$ cat config.mk
export PLATFORM = asap7
export DESIGN_NAME = gshare_pht_flat
export DESIGN_NICKNAME = d
export VERILOG_FILES = /design/src/rtl/gshare_pht_if.sv /design/src/rtl/gshare_pht.sv /design/src/flat_wrapper.sv
export SDC_FILE = /design/constraint.sdc
export NUM_CORES = 1
export LEC_CHECK = 0
export BUFFER_PORTS_ARGS = -buffer_cell BUFx2_ASAP7_75t_R
export CAP_MARGIN = 10
export CORE_ASPECT_RATIO = 0.9
export CORE_MARGIN = 3
export CORE_UTILIZATION = 65
export CORNER = WC
export CTS_BUF_LIST = BUFx4_ASAP7_75t_R BUFx8_ASAP7_75t_R
export DETAILED_ROUTE_END_ITERATION = 6
export PLACE_DENSITY = 0.95
export SLEW_MARGIN = 20
export SYNTH_ARGS = -nofsm -noshare
export SYNTH_HDL_FRONTEND = slang
export SYNTH_SLANG_ARGS = --single-unit
$ cat constraint.sdc
# times in ps, capacitances in fF
create_clock -name clk -period 1231 [get_ports clk]
set_clock_uncertainty 15 [all_clocks]
set_input_delay 61.55 -clock clk [delete_from_list [all_inputs] [get_ports clk]]
set_output_delay 61.55 -clock clk [all_outputs]
set_load 1 [all_outputs]
$ cat src/rtl/gshare_pht_if.sv
// Prediction request, prediction response, resolution and statistics bundle
// between the Gshare index generator / branch unit and the PHT stage.
interface gshare_pht_if #(
  parameter int unsigned INDEX_W = 4,
  parameter int unsigned STAT_W  = 16
);
  logic               pred_valid;
  logic [INDEX_W-1:0] index_recv;
  logic               pred_ready;
  logic               pred_out_valid;
  logic               pred_taken;
  logic               resolve_valid;
  logic               resolve_taken;
  logic               mispredict;
  logic [STAT_W-1:0]  correct_cnt;
  logic [STAT_W-1:0]  mispred_cnt;
  logic               underflow_err;

  modport master (
    output pred_valid, index_recv, resolve_valid, resolve_taken,
    input  pred_ready, pred_out_valid, pred_taken, mispredict,
           correct_cnt, mispred_cnt, underflow_err
  );

  modport slave (
    input  pred_valid, index_recv, resolve_valid, resolve_taken,
    output pred_ready, pred_out_valid, pred_taken, mispredict,
           correct_cnt, mispred_cnt, underflow_err
  );
endinterface

$ cat src/rtl/gshare_pht.sv
// Gshare pattern history table: 2-bit saturating counters, registered prediction,
// in-order in-flight FIFO of issued predictions, training and accuracy statistics.
module gshare_pht #(
  parameter int unsigned INDEX_W    = 4,
  parameter int unsigned FIFO_DEPTH = 4,
  parameter int unsigned STAT_W     = 16
) (
  input  logic         clk,
  input  logic         reset,
  gshare_pht_if.slave  bus
);

  localparam int unsigned ENTRIES = 1 << INDEX_W;
  localparam int unsigned PTR_W   = $clog2(FIFO_DEPTH);
  localparam int unsigned CNT_W   = PTR_W + 1;

  typedef struct packed {
    logic [INDEX_W-1:0] idx;
    logic               pred;
  } entry_t;

  logic [1:0]        pht      [ENTRIES];
  entry_t            fifo_mem [FIFO_DEPTH];
  logic [PTR_W-1:0]  wr_ptr;
  logic [PTR_W-1:0]  rd_ptr;
  logic [CNT_W-1:0]  count;

  logic              pred_out_valid_q;
  logic              pred_taken_q;
  logic              mispredict_q;
  logic              underflow_err_q;
  logic [STAT_W-1:0] correct_cnt_q;
  logic [STAT_W-1:0] mispred_cnt_q;

  logic              pred_ready_c;
  logic              push_c;
  logic              pop_c;
  logic              hit_c;
  entry_t            head_c;
  logic [1:0]        lookup_c;
  logic [1:0]        head_ctr_c;
  logic [1:0]        trained_c;

  // Handshake decode, table lookup and saturating update of the resolving entry
  always_comb begin
    pred_ready_c = (count != CNT_W'(FIFO_DEPTH));
    push_c       = bus.pred_valid && pred_ready_c;
    pop_c        = bus.resolve_valid && (count != '0);
    head_c       = fifo_mem[rd_ptr];
    lookup_c     = pht[bus.index_recv];
    head_ctr_c   = pht[head_c.idx];
    hit_c        = (head_c.pred == bus.resolve_taken);
    trained_c    = head_ctr_c;
    if (bus.resolve_taken) begin
      if (head_ctr_c != 2'b11) trained_c = head_ctr_c + 2'd1;
    end else begin
      if (head_ctr_c != 2'b00) trained_c = head_ctr_c - 2'd1;
    end
  end

  // Counter table; lookups see the pre-edge value, so no same-index bypass
  always_ff @(posedge clk) begin
    if (reset) begin
      for (int i = 0; i < int'(ENTRIES); i++) pht[i] <= 2'b01;
    end else if (pop_c) begin
      pht[head_c.idx] <= trained_c;
    end
  end

  // In-flight storage; stale contents are harmless once the pointers reset
  always_ff @(posedge clk) begin
    if (push_c) fifo_mem[wr_ptr] <= '{idx: bus.index_recv, pred: lookup_c[1]};
  end

  always_ff @(posedge clk) begin
    if (reset) begin
      wr_ptr <= '0;
      rd_ptr <= '0;
      count  <= '0;
    end else begin
      if (push_c) wr_ptr <= wr_ptr + PTR_W'(1);
      if (pop_c)  rd_ptr <= rd_ptr + PTR_W'(1);
      case ({push_c, pop_c})
        2'b10:   count <= count + CNT_W'(1);
        2'b01:   count <= count - CNT_W'(1);
        default: count <= count;
      endcase
    end
  end

  // Registered prediction response
  always_ff @(posedge clk) begin
    if (reset) begin
      pred_out_valid_q <= 1'b0;
      pred_taken_q     <= 1'b0;
    end else begin
      pred_out_valid_q <= push_c;
      if (push_c) pred_taken_q <= lookup_c[1];
    end
  end

  // Resolution statistics and the sticky empty-resolve flag
  always_ff @(posedge clk) begin
    if (reset) begin
      mispredict_q    <= 1'b0;
      underflow_err_q <= 1'b0;
      correct_cnt_q   <= '0;
      mispred_cnt_q   <= '0;
    end else begin
      mispredict_q <= pop_c && !hit_c;
      if (bus.resolve_valid && !pop_c) underflow_err_q <= 1'b1;
      if (pop_c) begin
        if (hit_c) correct_cnt_q <= correct_cnt_q + STAT_W'(1);
        else       mispred_cnt_q <= mispred_cnt_q + STAT_W'(1);
      end
    end
  end

  assign bus.pred_ready     = pred_ready_c;
  assign bus.pred_out_valid = pred_out_valid_q;
  assign bus.pred_taken     = pred_taken_q;
  assign bus.mispredict     = mispredict_q;
  assign bus.correct_cnt    = correct_cnt_q;
  assign bus.mispred_cnt    = mispred_cnt_q;
  assign bus.underflow_err  = underflow_err_q;

endmodule

$ cat src/flat_wrapper.sv
// flat-port wrapper written by rule: the top's interface ports become plain ports
module gshare_pht_flat 
#(
  parameter int unsigned INDEX_W    = 4,
  parameter int unsigned FIFO_DEPTH = 4,
  parameter int unsigned STAT_W     = 16
)
  (clk, reset, bus_pred_valid, bus_index_recv, bus_resolve_valid, bus_resolve_taken, bus_pred_ready, bus_pred_out_valid, bus_pred_taken, bus_mispredict, bus_correct_cnt, bus_mispred_cnt, bus_underflow_err);
  gshare_pht_if #(.INDEX_W(INDEX_W), .STAT_W(STAT_W)) bus_i ();
  input  logic clk;
  input  logic reset;
  input wire logic [$bits(bus_i.pred_valid)-1:0] bus_pred_valid;
  input wire logic [$bits(bus_i.index_recv)-1:0] bus_index_recv;
  input wire logic [$bits(bus_i.resolve_valid)-1:0] bus_resolve_valid;
  input wire logic [$bits(bus_i.resolve_taken)-1:0] bus_resolve_taken;
  output wire logic [$bits(bus_i.pred_ready)-1:0] bus_pred_ready;
  output wire logic [$bits(bus_i.pred_out_valid)-1:0] bus_pred_out_valid;
  output wire logic [$bits(bus_i.pred_taken)-1:0] bus_pred_taken;
  output wire logic [$bits(bus_i.mispredict)-1:0] bus_mispredict;
  output wire logic [$bits(bus_i.correct_cnt)-1:0] bus_correct_cnt;
  output wire logic [$bits(bus_i.mispred_cnt)-1:0] bus_mispred_cnt;
  output wire logic [$bits(bus_i.underflow_err)-1:0] bus_underflow_err;
  assign bus_i.pred_valid = bus_pred_valid;
  assign bus_i.index_recv = bus_index_recv;
  assign bus_i.resolve_valid = bus_resolve_valid;
  assign bus_i.resolve_taken = bus_resolve_taken;
  assign bus_pred_ready = bus_i.pred_ready;
  assign bus_pred_out_valid = bus_i.pred_out_valid;
  assign bus_pred_taken = bus_i.pred_taken;
  assign bus_mispredict = bus_i.mispredict;
  assign bus_correct_cnt = bus_i.correct_cnt;
  assign bus_mispred_cnt = bus_i.mispred_cnt;
  assign bus_underflow_err = bus_i.underflow_err;
  gshare_pht #(.INDEX_W(INDEX_W), .FIFO_DEPTH(FIFO_DEPTH), .STAT_W(STAT_W)) u_core (.clk(clk), .reset(reset), .bus(bus_i));
endmodule
==> results.yml, run 1 <==
synth:
  synth_comb_area_leader: "compound AO/OA/AOI/OAI gates"
  yosysWarnings: 1
  synthCells: 678
  async_flop_share_pct: 0
  synth_cell_types: 39
  synthSimpleGateAreaFrac_pct: 25.3
  synth_seq_area_share_pct: 32.6
  synth-xor-area-share_pct: 2.42
  yosys_register_bits: 97
  synth_flop_cell: "DFFHQNx1"
  netlist_area_um2: 86.7
  syn_nets: 687
  synth_compound_area_share_pct: 29.3
  netlist.area_leader.share_pct: 32.6
  avgSynthCellArea_um2: 0.128
  yosys-top-cells-area: "DFFHQNx1 (33%), AO211x2 (5.9%), OA211x2 (5.7%)"
  synth_fa_ha_area_share_pct: 0
  synth_largest_area_cell: "DFFHQNx1"
setup_path:
  cp-start-kind: "flop"
  crit_family: "compound AO/OA/AOI/OAI gates"
  max_stage_delay_ps: 133
  path_cells: "BUFx2 -> INVx2 -> OA211x2 -> NOR2x1 -> OA211x2 -> OA33x2 -> AND3x1 -> OA31x2"
  cp_num_buf_inv: 2
  cp.required_ps: 1294
  crit_cells: 8
  crit_fanout: 24
  arrival_ps: 936
  crit_type: "reg2reg"
  slowest_stage: "AND3x1"
  endpoint_kind: "flop"
  rr_worst_depth: 8
  cp_common_cell: "OA211x2"
floorplanning:
  die_y_um: 17.0
  die_w_um: 18.2
  rows: 39
  core_um2: 127
  start_util_pct: 68.0
  ios: 46
  dieArea_um2: 308
detailed_routing:
  wl_per_cell_um: 2.34
  wl_m2_um: 552
  detail-route-antenna-nets: 0
  m3WireLength_um: 904
  drc: 0
  dr.pass1.iters: 4
  drt-initial-drc-count: 241
  drt-vias-per-instance: 8.20
  m4_length_um: 316
  wirelength_um: 1820
  vias: 6360
place:
  dpl-instance-area_um2: 87.9
  place.gp.congestion: 0.600
  dp_worst_setup_slack_ps: 375
  dp_hpwl_um: 1370
  portBuffers: 45
global_routing:
  grt_use_total_pct: 6.93
  overflow: 0
  grt_pass1_vias: 5699
  grt_pass1_wl_um: 2810
  grt_max_degree: 41
timing:
  fin_crit_ps: 874
  slew_viol_final: 0
  relSlewSlack_pct: 26.6
  fin_ws_ps: 357
  fmaxAchievable_mhz: 1140
  period_share_pct: 71.0
  setup_violations: 0
  setup_tns_ps: 0
  rsz0062_at_grt: "no"
  hold_viol_final: 0
  worst_pin_slew_ps: 235
clock_network:
  hold_buffers: 4
  cts_buffer_depth: 2
  root_buffer: "BUFx4"
  tritoncts: "done"
  cts_num_sinks: 97
  clk_latency_ps: 101
  cts_htree_levels: 3
  post_cts_resized: 0
  clkSlewWorstSetupHoldPaths_ps: 47
  cts_setup_buffers: 0
  cts_inserted_buffers: 9
cells_and_area:
  drive_gt1_share_pct: 33.4
  fin_area_um2: 90.8
  n_antenna_cell: 0
  fillers: 561
  layout_common_cells: "INVx1 (98), DFFHQNx1 (96), AND3x1 (54), BUFx2 (52), NAND2x1 (49)"
  postLayoutCoreUtil_pct: 71.3
  final_net_count: 702
  final_common_cell: "INVx1"
  syn_to_final_growth_pct: 4.78
power:
  power.leakage_nw: 1100
  p_per_area_nw_per_um2: 2430
  ir_drop_mv: 1.04
hold_path:
  hold_path_depth: 2
  hold_path.class: "in2reg"
flow_run:
  cap_violations: 0
run_status:
  outcome: "finished clean"
-- where the power goes --
part	internal, mW	switching [mW]
sequential	0.0856	0.00741
combinational	0.0373	0.0480
clock	0.0141	0.0267
-- sequential cells by signal (all words and copies together) (netlist names), named ones only --
name / count
u_core.bus.underflow_err: 1
u_core.pht: 32
u_core.bus.correct_cnt: 16
u_core.wr_ptr: 2
u_core.rd_ptr: 2
u_core.bus.mispredict: 1
u_core.bus.mispred_cnt: 16
u_core.count: 3
u_core.bus.pred_out_valid: 1
u_core.bus.pred_taken: 1
u_core.fifo_mem: 20
-- routing by layer --
layer	part of all wire [%]	vias up	track usage [%]
M3	50	556	14.3
M4	17	73	4.09
M7	0	-	0
M5	2.4	0	1.32
M1	-	2426	-
M2	30	3305	13.9
M6	0	0	0
-- path summary, 6_finish.rpt --
check / startpoint / endpoint / slack (ps)
worst max-delay path: flop / u_core.pht[12][0]$_SDFFCE_PN1P_ / 357
worst min-delay path: reset / u_core.bus.correct_cnt[15]$_SDFFE_PP0P_ / 14
worst max register to register: flop / u_core.pht[12][0]$_SDFFCE_PN1P_ / 357
worst min register to register: u_core.bus.mispred_cnt[13]$_SDFFE_PP0P_ / u_core.bus.mispred_cnt[13]$_SDFFE_PP0P_ / 81
-- cells by family (layout without fill, tap and decap cells) --
family | Yosys count | in the layout
flip-flops | 97 | 97
XOR/XNOR | 13 | 13
buffers and inverters | 153 | 173
AND/OR/NAND/NOR | 240 | 240
AO/OA/AOI/OAI | 175 | 175
-- through the flow --
step	std cells	total power [mW]	hold slack (ps)
finish	776	0.220	13.7
global route	776	0.226	6.72
global placement	751	0.177	77.4
floorplan	678	0.174	49.4
detailed placement	751	0.179	77.1
CTS	771	0.218	1.78
-- synthesized netlist by cell type (3+ instances only) --
library cell,n
XNOR2x2,11
INVx1,99
NAND2x1,49
OR3x1,47
AND3x1,54
BUFx3,13
AND2x2,24
NOR2x1,21
BUFx6f,4
OA31x2,14
OA211x2,42
AO33x2,5
OR2x2,12
AO32x1,14
AND5x1,5
OAI21x1,9
NOR3x1,3
OR4x1,14
OR5x1,7
AO211x2,22
AOI211x1,21
OA21x2,15
OA33x2,7
AO21x1,19
BUFx2,33
DFFHQNx1,97
-- cell type report --
cell class | instances | area [µm²] | area share (%)
clock inverter | 6 | 1.04 | 1.14
inverter | 101 | 4.49 | 4.95
multi-input combinational | 428 | 49.4 | 54.4
timing repair buffer | 56 | 4.29 | 4.72
tap | 78 | 2.27 | 2.50
sequential | 97 | 28.3 | 31.2
clock buffer | 10 | 1.02 | 1.12
Power figures use the tool's default switching activity.
==> run 2: changes to the inputs <==
--- a/config.mk
+++ b/config.mk
@@ -5,15 +5,16 @@
 export SDC_FILE = /design/constraint.sdc
 export NUM_CORES = 1
 export LEC_CHECK = 0
+export ABC_AREA = 1
 export BUFFER_PORTS_ARGS = -buffer_cell BUFx2_ASAP7_75t_R
 export CAP_MARGIN = 10
 export CORE_ASPECT_RATIO = 0.9
 export CORE_MARGIN = 3
-export CORE_UTILIZATION = 65
+export CORE_UTILIZATION = 62
 export CORNER = WC
 export CTS_BUF_LIST = BUFx4_ASAP7_75t_R BUFx8_ASAP7_75t_R
 export DETAILED_ROUTE_END_ITERATION = 6
-export PLACE_DENSITY = 0.95
+export PLACE_DENSITY = 0.92
 export SLEW_MARGIN = 20
 export SYNTH_ARGS = -nofsm -noshare
 export SYNTH_HDL_FRONTEND = slang
==> constraint.sdc (replaced) <==
# times in ps, capacitances in fF
create_clock -name clk -period 830 [get_ports clk]
set_clock_uncertainty 15 [all_clocks]
set_input_delay 41.5 -clock clk [delete_from_list [all_inputs] [get_ports clk]]
set_output_delay 41.5 -clock clk [all_outputs]
set_load 1 [all_outputs]
==> results.yml, run 2 <==
cells_and_area:
  syn_to_final_growth_pct: 7.46
  drive_gt1_share_pct: 24.2
  final_net_count: 741
  largest_reg_flops: 32
  top_regs: "u_core.pht x32, u_core.fifo_mem x20"
  regMostFlops: "u_core.pht"
  layout_common_cells: "DFFHQNx1 (97), INVx1 (90), AOI21x1 (77), AO21x1 (65), NOR2x1 (65)"
  fin_area_um2: 88.2
  final_common_cell: "DFFHQNx1"
  n_antenna_cell: 0
global_routing:
  grt_pass1_wl_um: 2620
  m2_usage_pct: 13.8
  grt_use_m3_pct: 13.4
  grt_use_total_pct: 6.44
  grt_max_degree: 41
  overflow: 0
  grt_pass1_vias: 5466
  top_usage_layer: "M2"
  m4_usage_pct: 2.62
setup_path:
  rr_worst_depth: 12
  slowest_stage: "DFFHQNx1"
  path_cells: "BUFx2 -> OAI21x1 -> NOR2x1 -> NOR2x2 -> INVx3 -> OAI21x1 -> AOI21x1 -> NOR2x1 -> NAND3x1 -> OAI21x1 -> BUFx4f -> OAI21x1"
  crit_fanout: 13
  crit_type: "reg2reg"
  cp.required_ps: 892
  cp_common_cell: "OAI21x1"
  endpoint_kind: "flop"
  arrival_ps: 779
  endpoint: "u_core.pht[12][1]$_SDFFCE_PN0P_"
  cp-start-kind: "flop"
  r2r-end: "u_core.pht[12][1]$_SDFFCE_PN0P_"
  max_stage_delay_ps: 144
  reg2reg_slack_ps: 113
synth:
  yosysWarnings: 1
  synth_cell_types: 32
  synth_seq_area_share_pct: 34.5
  synthCells: 683
  syn_nets: 692
  avgSynthCellArea_um2: 0.120
  synth_flop_cell: "DFFHQNx1"
  yosys_register_bits: 97
  yosys-top-cells-area: "DFFHQNx1 (34%), AOI21x1 (11%), OAI21x1 (7.7%)"
  synth_common_cells: "DFFHQNx1 (97), INVx1 (91), AOI21x1 (77)"
  synth_largest_area_cell: "DFFHQNx1"
  async_flop_share_pct: 0
  yosys.cell_count.top_type: "DFFHQNx1"
  netlist.area_leader.share_pct: 34.5
  netlist_area_um2: 82.1
clock_network:
  root_buffer: "BUFx4"
  tritoncts: "done"
  post_cts_resized: 0
  cts_buffer_depth: 2
  cts_num_sinks: 97
  cts_htree_levels: 3
  clk_latency_ps: 100
  cts_inserted_buffers: 9
  clkSlewWorstSetupHoldPaths_ps: 44
floorplanning:
  core_um2: 127
  die_y_um: 16.9
  dieArea_um2: 307
  die_w_um: 18.1
  start_util_pct: 64.4
  ios: 46
  rows: 39
hold_path:
  hold_path.class: "in2reg"
detailed_routing:
  wirelength_um: 1610
  wl_per_cell_um: 1.97
  vias: 5829
  dr.pass1.iters: 4
  drt-vias-per-instance: 7.15
  drc: 0
  detail-route-antenna-nets: 0
  drt-initial-drc-count: 107
timing:
  setup_tns_ps: 0
  period_share_pct: 86.4
  slew_viol_final: 0
  relSlewSlack_pct: 26.5
  fmaxAchievable_mhz: 1400
  hold_viol_final: 0
  worst_pin_slew_ps: 235
  fin_crit_ps: 717
  setup_violations: 0
  rsz0062_at_grt: "no"
place:
  dpl-instance-area_um2: 85.6
  portBuffers: 45
  dp_hpwl_um: 1220
  place.gp.congestion: 0.562
power:
  p_per_area_nw_per_um2: 3260
  ir_drop_mv: 1.19
  power.leakage_nw: 1120
flow_run:
  cap_violations: 0
run_status:
  outcome: "finished clean"
==> run 2: cell types whose count changed after synthesis, moves of 15 or more <==
cell,before,now
NAND2x1,49,33
AO21x1,19,65
AOI211x1,21,1
AND2x2,24,40
OR3x1,47,21
BUFx2,33,18
AOI21x1,2,77
AO211x2,22,0
OAI21x1,9,54
NOR2x1,21,65
OA211x2,42,1
==> run 2: how the worst min path moves through the flow <==
stage	end	cells past startpoint	start
floorplan	u_core.bus.pred_out_valid$_SDFF_PP0_	1	bus_pred_valid
global placement	u_core.bus.pred_out_valid$_SDFF_PP0_	2	bus_pred_valid
detailed placement	u_core.bus.pred_out_valid$_SDFF_PP0_	2	bus_pred_valid
CTS	u_core.bus.mispredict$_SDFF_PP0_	3	bus_resolve_taken
global route	u_core.fifo_mem[3][2]$_DFFE_PP_	3	bus_index_recv[1]
finish	u_core.fifo_mem[3][2]$_DFFE_PP_	3	bus_index_recv[1]
==> run 2: cells by family (layout without fill, tap and decap cells) <==
kind of cell    count (synthesis)  in the layout  share of synthesized area [%]
compound gates                225            225                           29.4
xor+xnor                       10             10                           1.95
buf+inv                       126            180                           8.94
flops                          97             97                           34.5
simple gates                  225            225                           25.2
==> run 2: per-layer routing <==
layer / part of all wire (%) / vias up / wire length (µm)
M6: 0 / 0 / 0
M3: 51 / 339 / 813
M7: 0 / - / 0
M5: 2.4 / 0 / 39
M1: - / 2335 / -
M4: 11 / 61 / 172
M2: 36 / 3094 / 581
==> run 2: area by class of cell <==
type | instances | area (µm²)
clock buffers | 10 | 1.09
clock inverters | 6 | 0.510
fillers | 588 | 39.2
inverters | 97 | 4.52
multi-input cells | 460 | 46.5
flip-flops and latches | 97 | 28.3
well taps | 78 | 2.27
repair buffers | 67 | 5.06
==> run 2: critical path, delay by kind of cell (launching register included) <==
family	cells	cell delay, ps
AOI/OAI and AO/OA	5	153
DFF	1	144
buffers and inverters	3	213
and+or+nand+nor	4	162
==> run 2: per-stage QoR <==
stage / utilization, % / hold slack [ps] / power (mW) / setup WS (ps) / cells
after global placement: 66.8 / 59.8 / 0.225 / 126 / 781
after floorplan: - / 30.4 / 0.222 / 294 / 683
after detailed placement: 67.2 / 60.6 / 0.231 / 127 / 785
after global routing: 69.2 / 1.09 / 0.296 / 89.5 / 815
final: 69.2 / 3.48 / 0.288 / 113 / 815
after CTS: 69.2 / 1.32 / 0.287 / 117 / 814
==> run 2: what timing repair did <==
item,CTS,global route
setup buffers,0,0
hold buffers,13,1
endpoints found under the hold margin,20,1
==> run 2: report_power, final <==
part           total, mW  internal, mW  switching, mW
logic             0.0948        0.0348         0.0591
clock network     0.0594        0.0213         0.0380
registers          0.133         0.124        0.00865
==> run 3: changes to the inputs <==
--- a/config.mk
+++ b/config.mk
@@ -15,7 +15,7 @@
 export CTS_BUF_LIST = BUFx4_ASAP7_75t_R BUFx8_ASAP7_75t_R
 export DETAILED_ROUTE_END_ITERATION = 6
 export PLACE_DENSITY = 0.92
-export SLEW_MARGIN = 20
+export SLEW_MARGIN = 0
 export SYNTH_ARGS = -nofsm -noshare
 export SYNTH_HDL_FRONTEND = slang
 export SYNTH_SLANG_ARGS = --single-unit
==> constraint.sdc (replaced) <==
# times in ps, capacitances in fF
create_clock -name clk -period 700 [get_ports clk]
set_clock_uncertainty 15 [all_clocks]
set_input_delay 35 -clock clk [delete_from_list [all_inputs] [get_ports clk]]
set_output_delay 35 -clock clk [all_outputs]
set_load 1 [all_outputs]
==> results.yml, run 3 (synthesized netlist as in run 2, its figures left out) <==
timing:
  period_share_pct: 97.1
  relSlewSlack_pct: 16.4
  fin_crit_ps: 680
  worst_hold_slack_ps: 3.13
  setup_violations: 0
  hold_viol_final: 0
  slew_viol_final: 0
  rsz0062_at_grt: "no"
  fin_ws_ps: 20.1
  fmaxAchievable_mhz: 1470
  worst_pin_slew_ps: 268
  setup_tns_ps: 0
setup_path:
  path_cells: "BUFx2 -> NAND2x1 -> NAND2x2 -> NAND2x2 -> NOR2x2 -> INVx1 -> AOI21x1 -> OAI21x1 -> NAND2x1 -> NOR2x1 -> AOI21x1 -> AOI21x1"
  endpoint_kind: "flop"
  crit_cells: 12
  crit_type: "reg2reg"
  arrival_ps: 754
  cp-start-kind: "flop"
  crit_fanout: 17
  rr_worst_depth: 12
  slowest_stage: "DFFHQNx1"
  cp.required_ps: 774
  cp_num_buf_inv: 2
  crit_family: "simple AND/OR/NAND/NOR gates"
  cp_common_cell: "AOI21x1"
  max_stage_delay_ps: 144
clock_network:
  post_cts_resized: 0
  cts_htree_levels: 3
  cts_inserted_buffers: 9
  cts_buffer_depth: 2
  clk_latency_ps: 100
  clkSlewWorstSetupHoldPaths_ps: 44
  tritoncts: "done"
  cts_num_sinks: 97
  root_buffer: "BUFx4"
cells_and_area:
  n_antenna_cell: 0
  final_common_cell: "DFFHQNx1"
  syn_to_final_growth_pct: 8.14
  final_net_count: 746
  fin_area_um2: 88.7
  postLayoutCoreUtil_pct: 69.7
  top_regs: "u_core.pht x32, u_core.fifo_mem x20"
  drive_gt1_share_pct: 24.7
  regMostFlops: "u_core.pht"
  final_cells: 820
  largest_reg_flops: 32
  layout_common_cells: "DFFHQNx1 (97), INVx1 (90), AOI21x1 (77), BUFx2 (68)"
floorplanning:
  die_w_um: 18.1
  dieArea_um2: 307
  core_um2: 127
  rows: 39
  ios: 46
  start_util_pct: 64.4
  die_y_um: 16.9
global_routing:
  grt_pass1_wl_um: 2530
  grt_max_degree: 41
  grt_use_total_pct: 6.24
  overflow: 0
  grt_pass1_vias: 5353
power:
  power.leakage_nw: 1130
  ir_drop_mv: 1.39
  p_per_area_nw_per_um2: 3810
  power_mw: 0.338
place:
  place.gp.congestion: 0.573
  portBuffers: 45
  dpl-instance-area_um2: 85.6
  dp_cells: 787
  dp_hpwl_um: 1200
  dp_worst_setup_slack_ps: 34.5
hold_path:
  hold_path.class: "in2reg"
  hold_path_depth: 3
detailed_routing:
  vias: 5913
  drc: 0
  dr.pass1.iters: 4
  detail-route-antenna-nets: 0
  wirelength_um: 1590
  drt-vias-per-instance: 7.21
  wl_per_cell_um: 1.93
  drt-initial-drc-count: 118
run_status:
  outcome: "finished clean"
flow_run:
  cap_violations: 0
-- run 3: changes by cell type in the layout (fill, tap and decap cells not counted), moves of 2 or more --
cell	previous run	this run
BUFx2	63	68
BUFx4f	4	0
BUFx6f	0	3
INVx2	6	4
INVx3	1	4
-- run 3: final timing paths --
path | from | end | slack, ps
worst max-delay path | flop | u_core.pht[11][0]$_SDFFCE_PN1P_ | 20
worst min-delay path | bus_index_recv[0] | u_core.fifo_mem[3][1]$_DFFE_PP_ | 3
worst max register to register | flop | u_core.pht[11][0]$_SDFFCE_PN1P_ | 20
worst min register to register | u_core.fifo_mem[1][0]$_DFFE_PP_ | u_core.fifo_mem[1][0]$_DFFE_PP_ | 63
-- run 3: layer usage --
layer	part of all wire, %	GRT usage (%)	routed length [µm]	vias up
M7	0	0	0	-
M6	0	0	0	0
M5	2.0	1.20	31	2
M4	11	2.41	180	60
M3	51	12.7	805	380
M2	36	13.8	569	3126
M1	-	-	-	2345
-- run 3: timing repair --
item	4_1_cts	5_1_grt
setup endpoints to repair	0	12
endpoints found under the hold margin	26	0
setup buffers	0	2
hold buffers	15	0
-- run 3: power breakdown --
group	internal, mW	switching (mW)	total [mW]
sequential	0.148	0.00997	0.158
combinational	0.0418	0.0698	0.112
clock	0.0236	0.0443	0.0679
-- run 3: final cells by class --
type / count / area, µm²
timing repair buffer: 72 / 5.48
clock inverter: 6 / 0.714
fill: 576 / 38.6
multi-input combinational: 460 / 46.5
clock buffer: 10 / 1.02
sequential: 97 / 28.3
tap: 78 / 2.27
inverter: 97 / 4.52
-- run 3: tightest hold or removal path: stages --
cell and delay (ps):
BUFx2 24, BUFx2 44, AO21x1 40
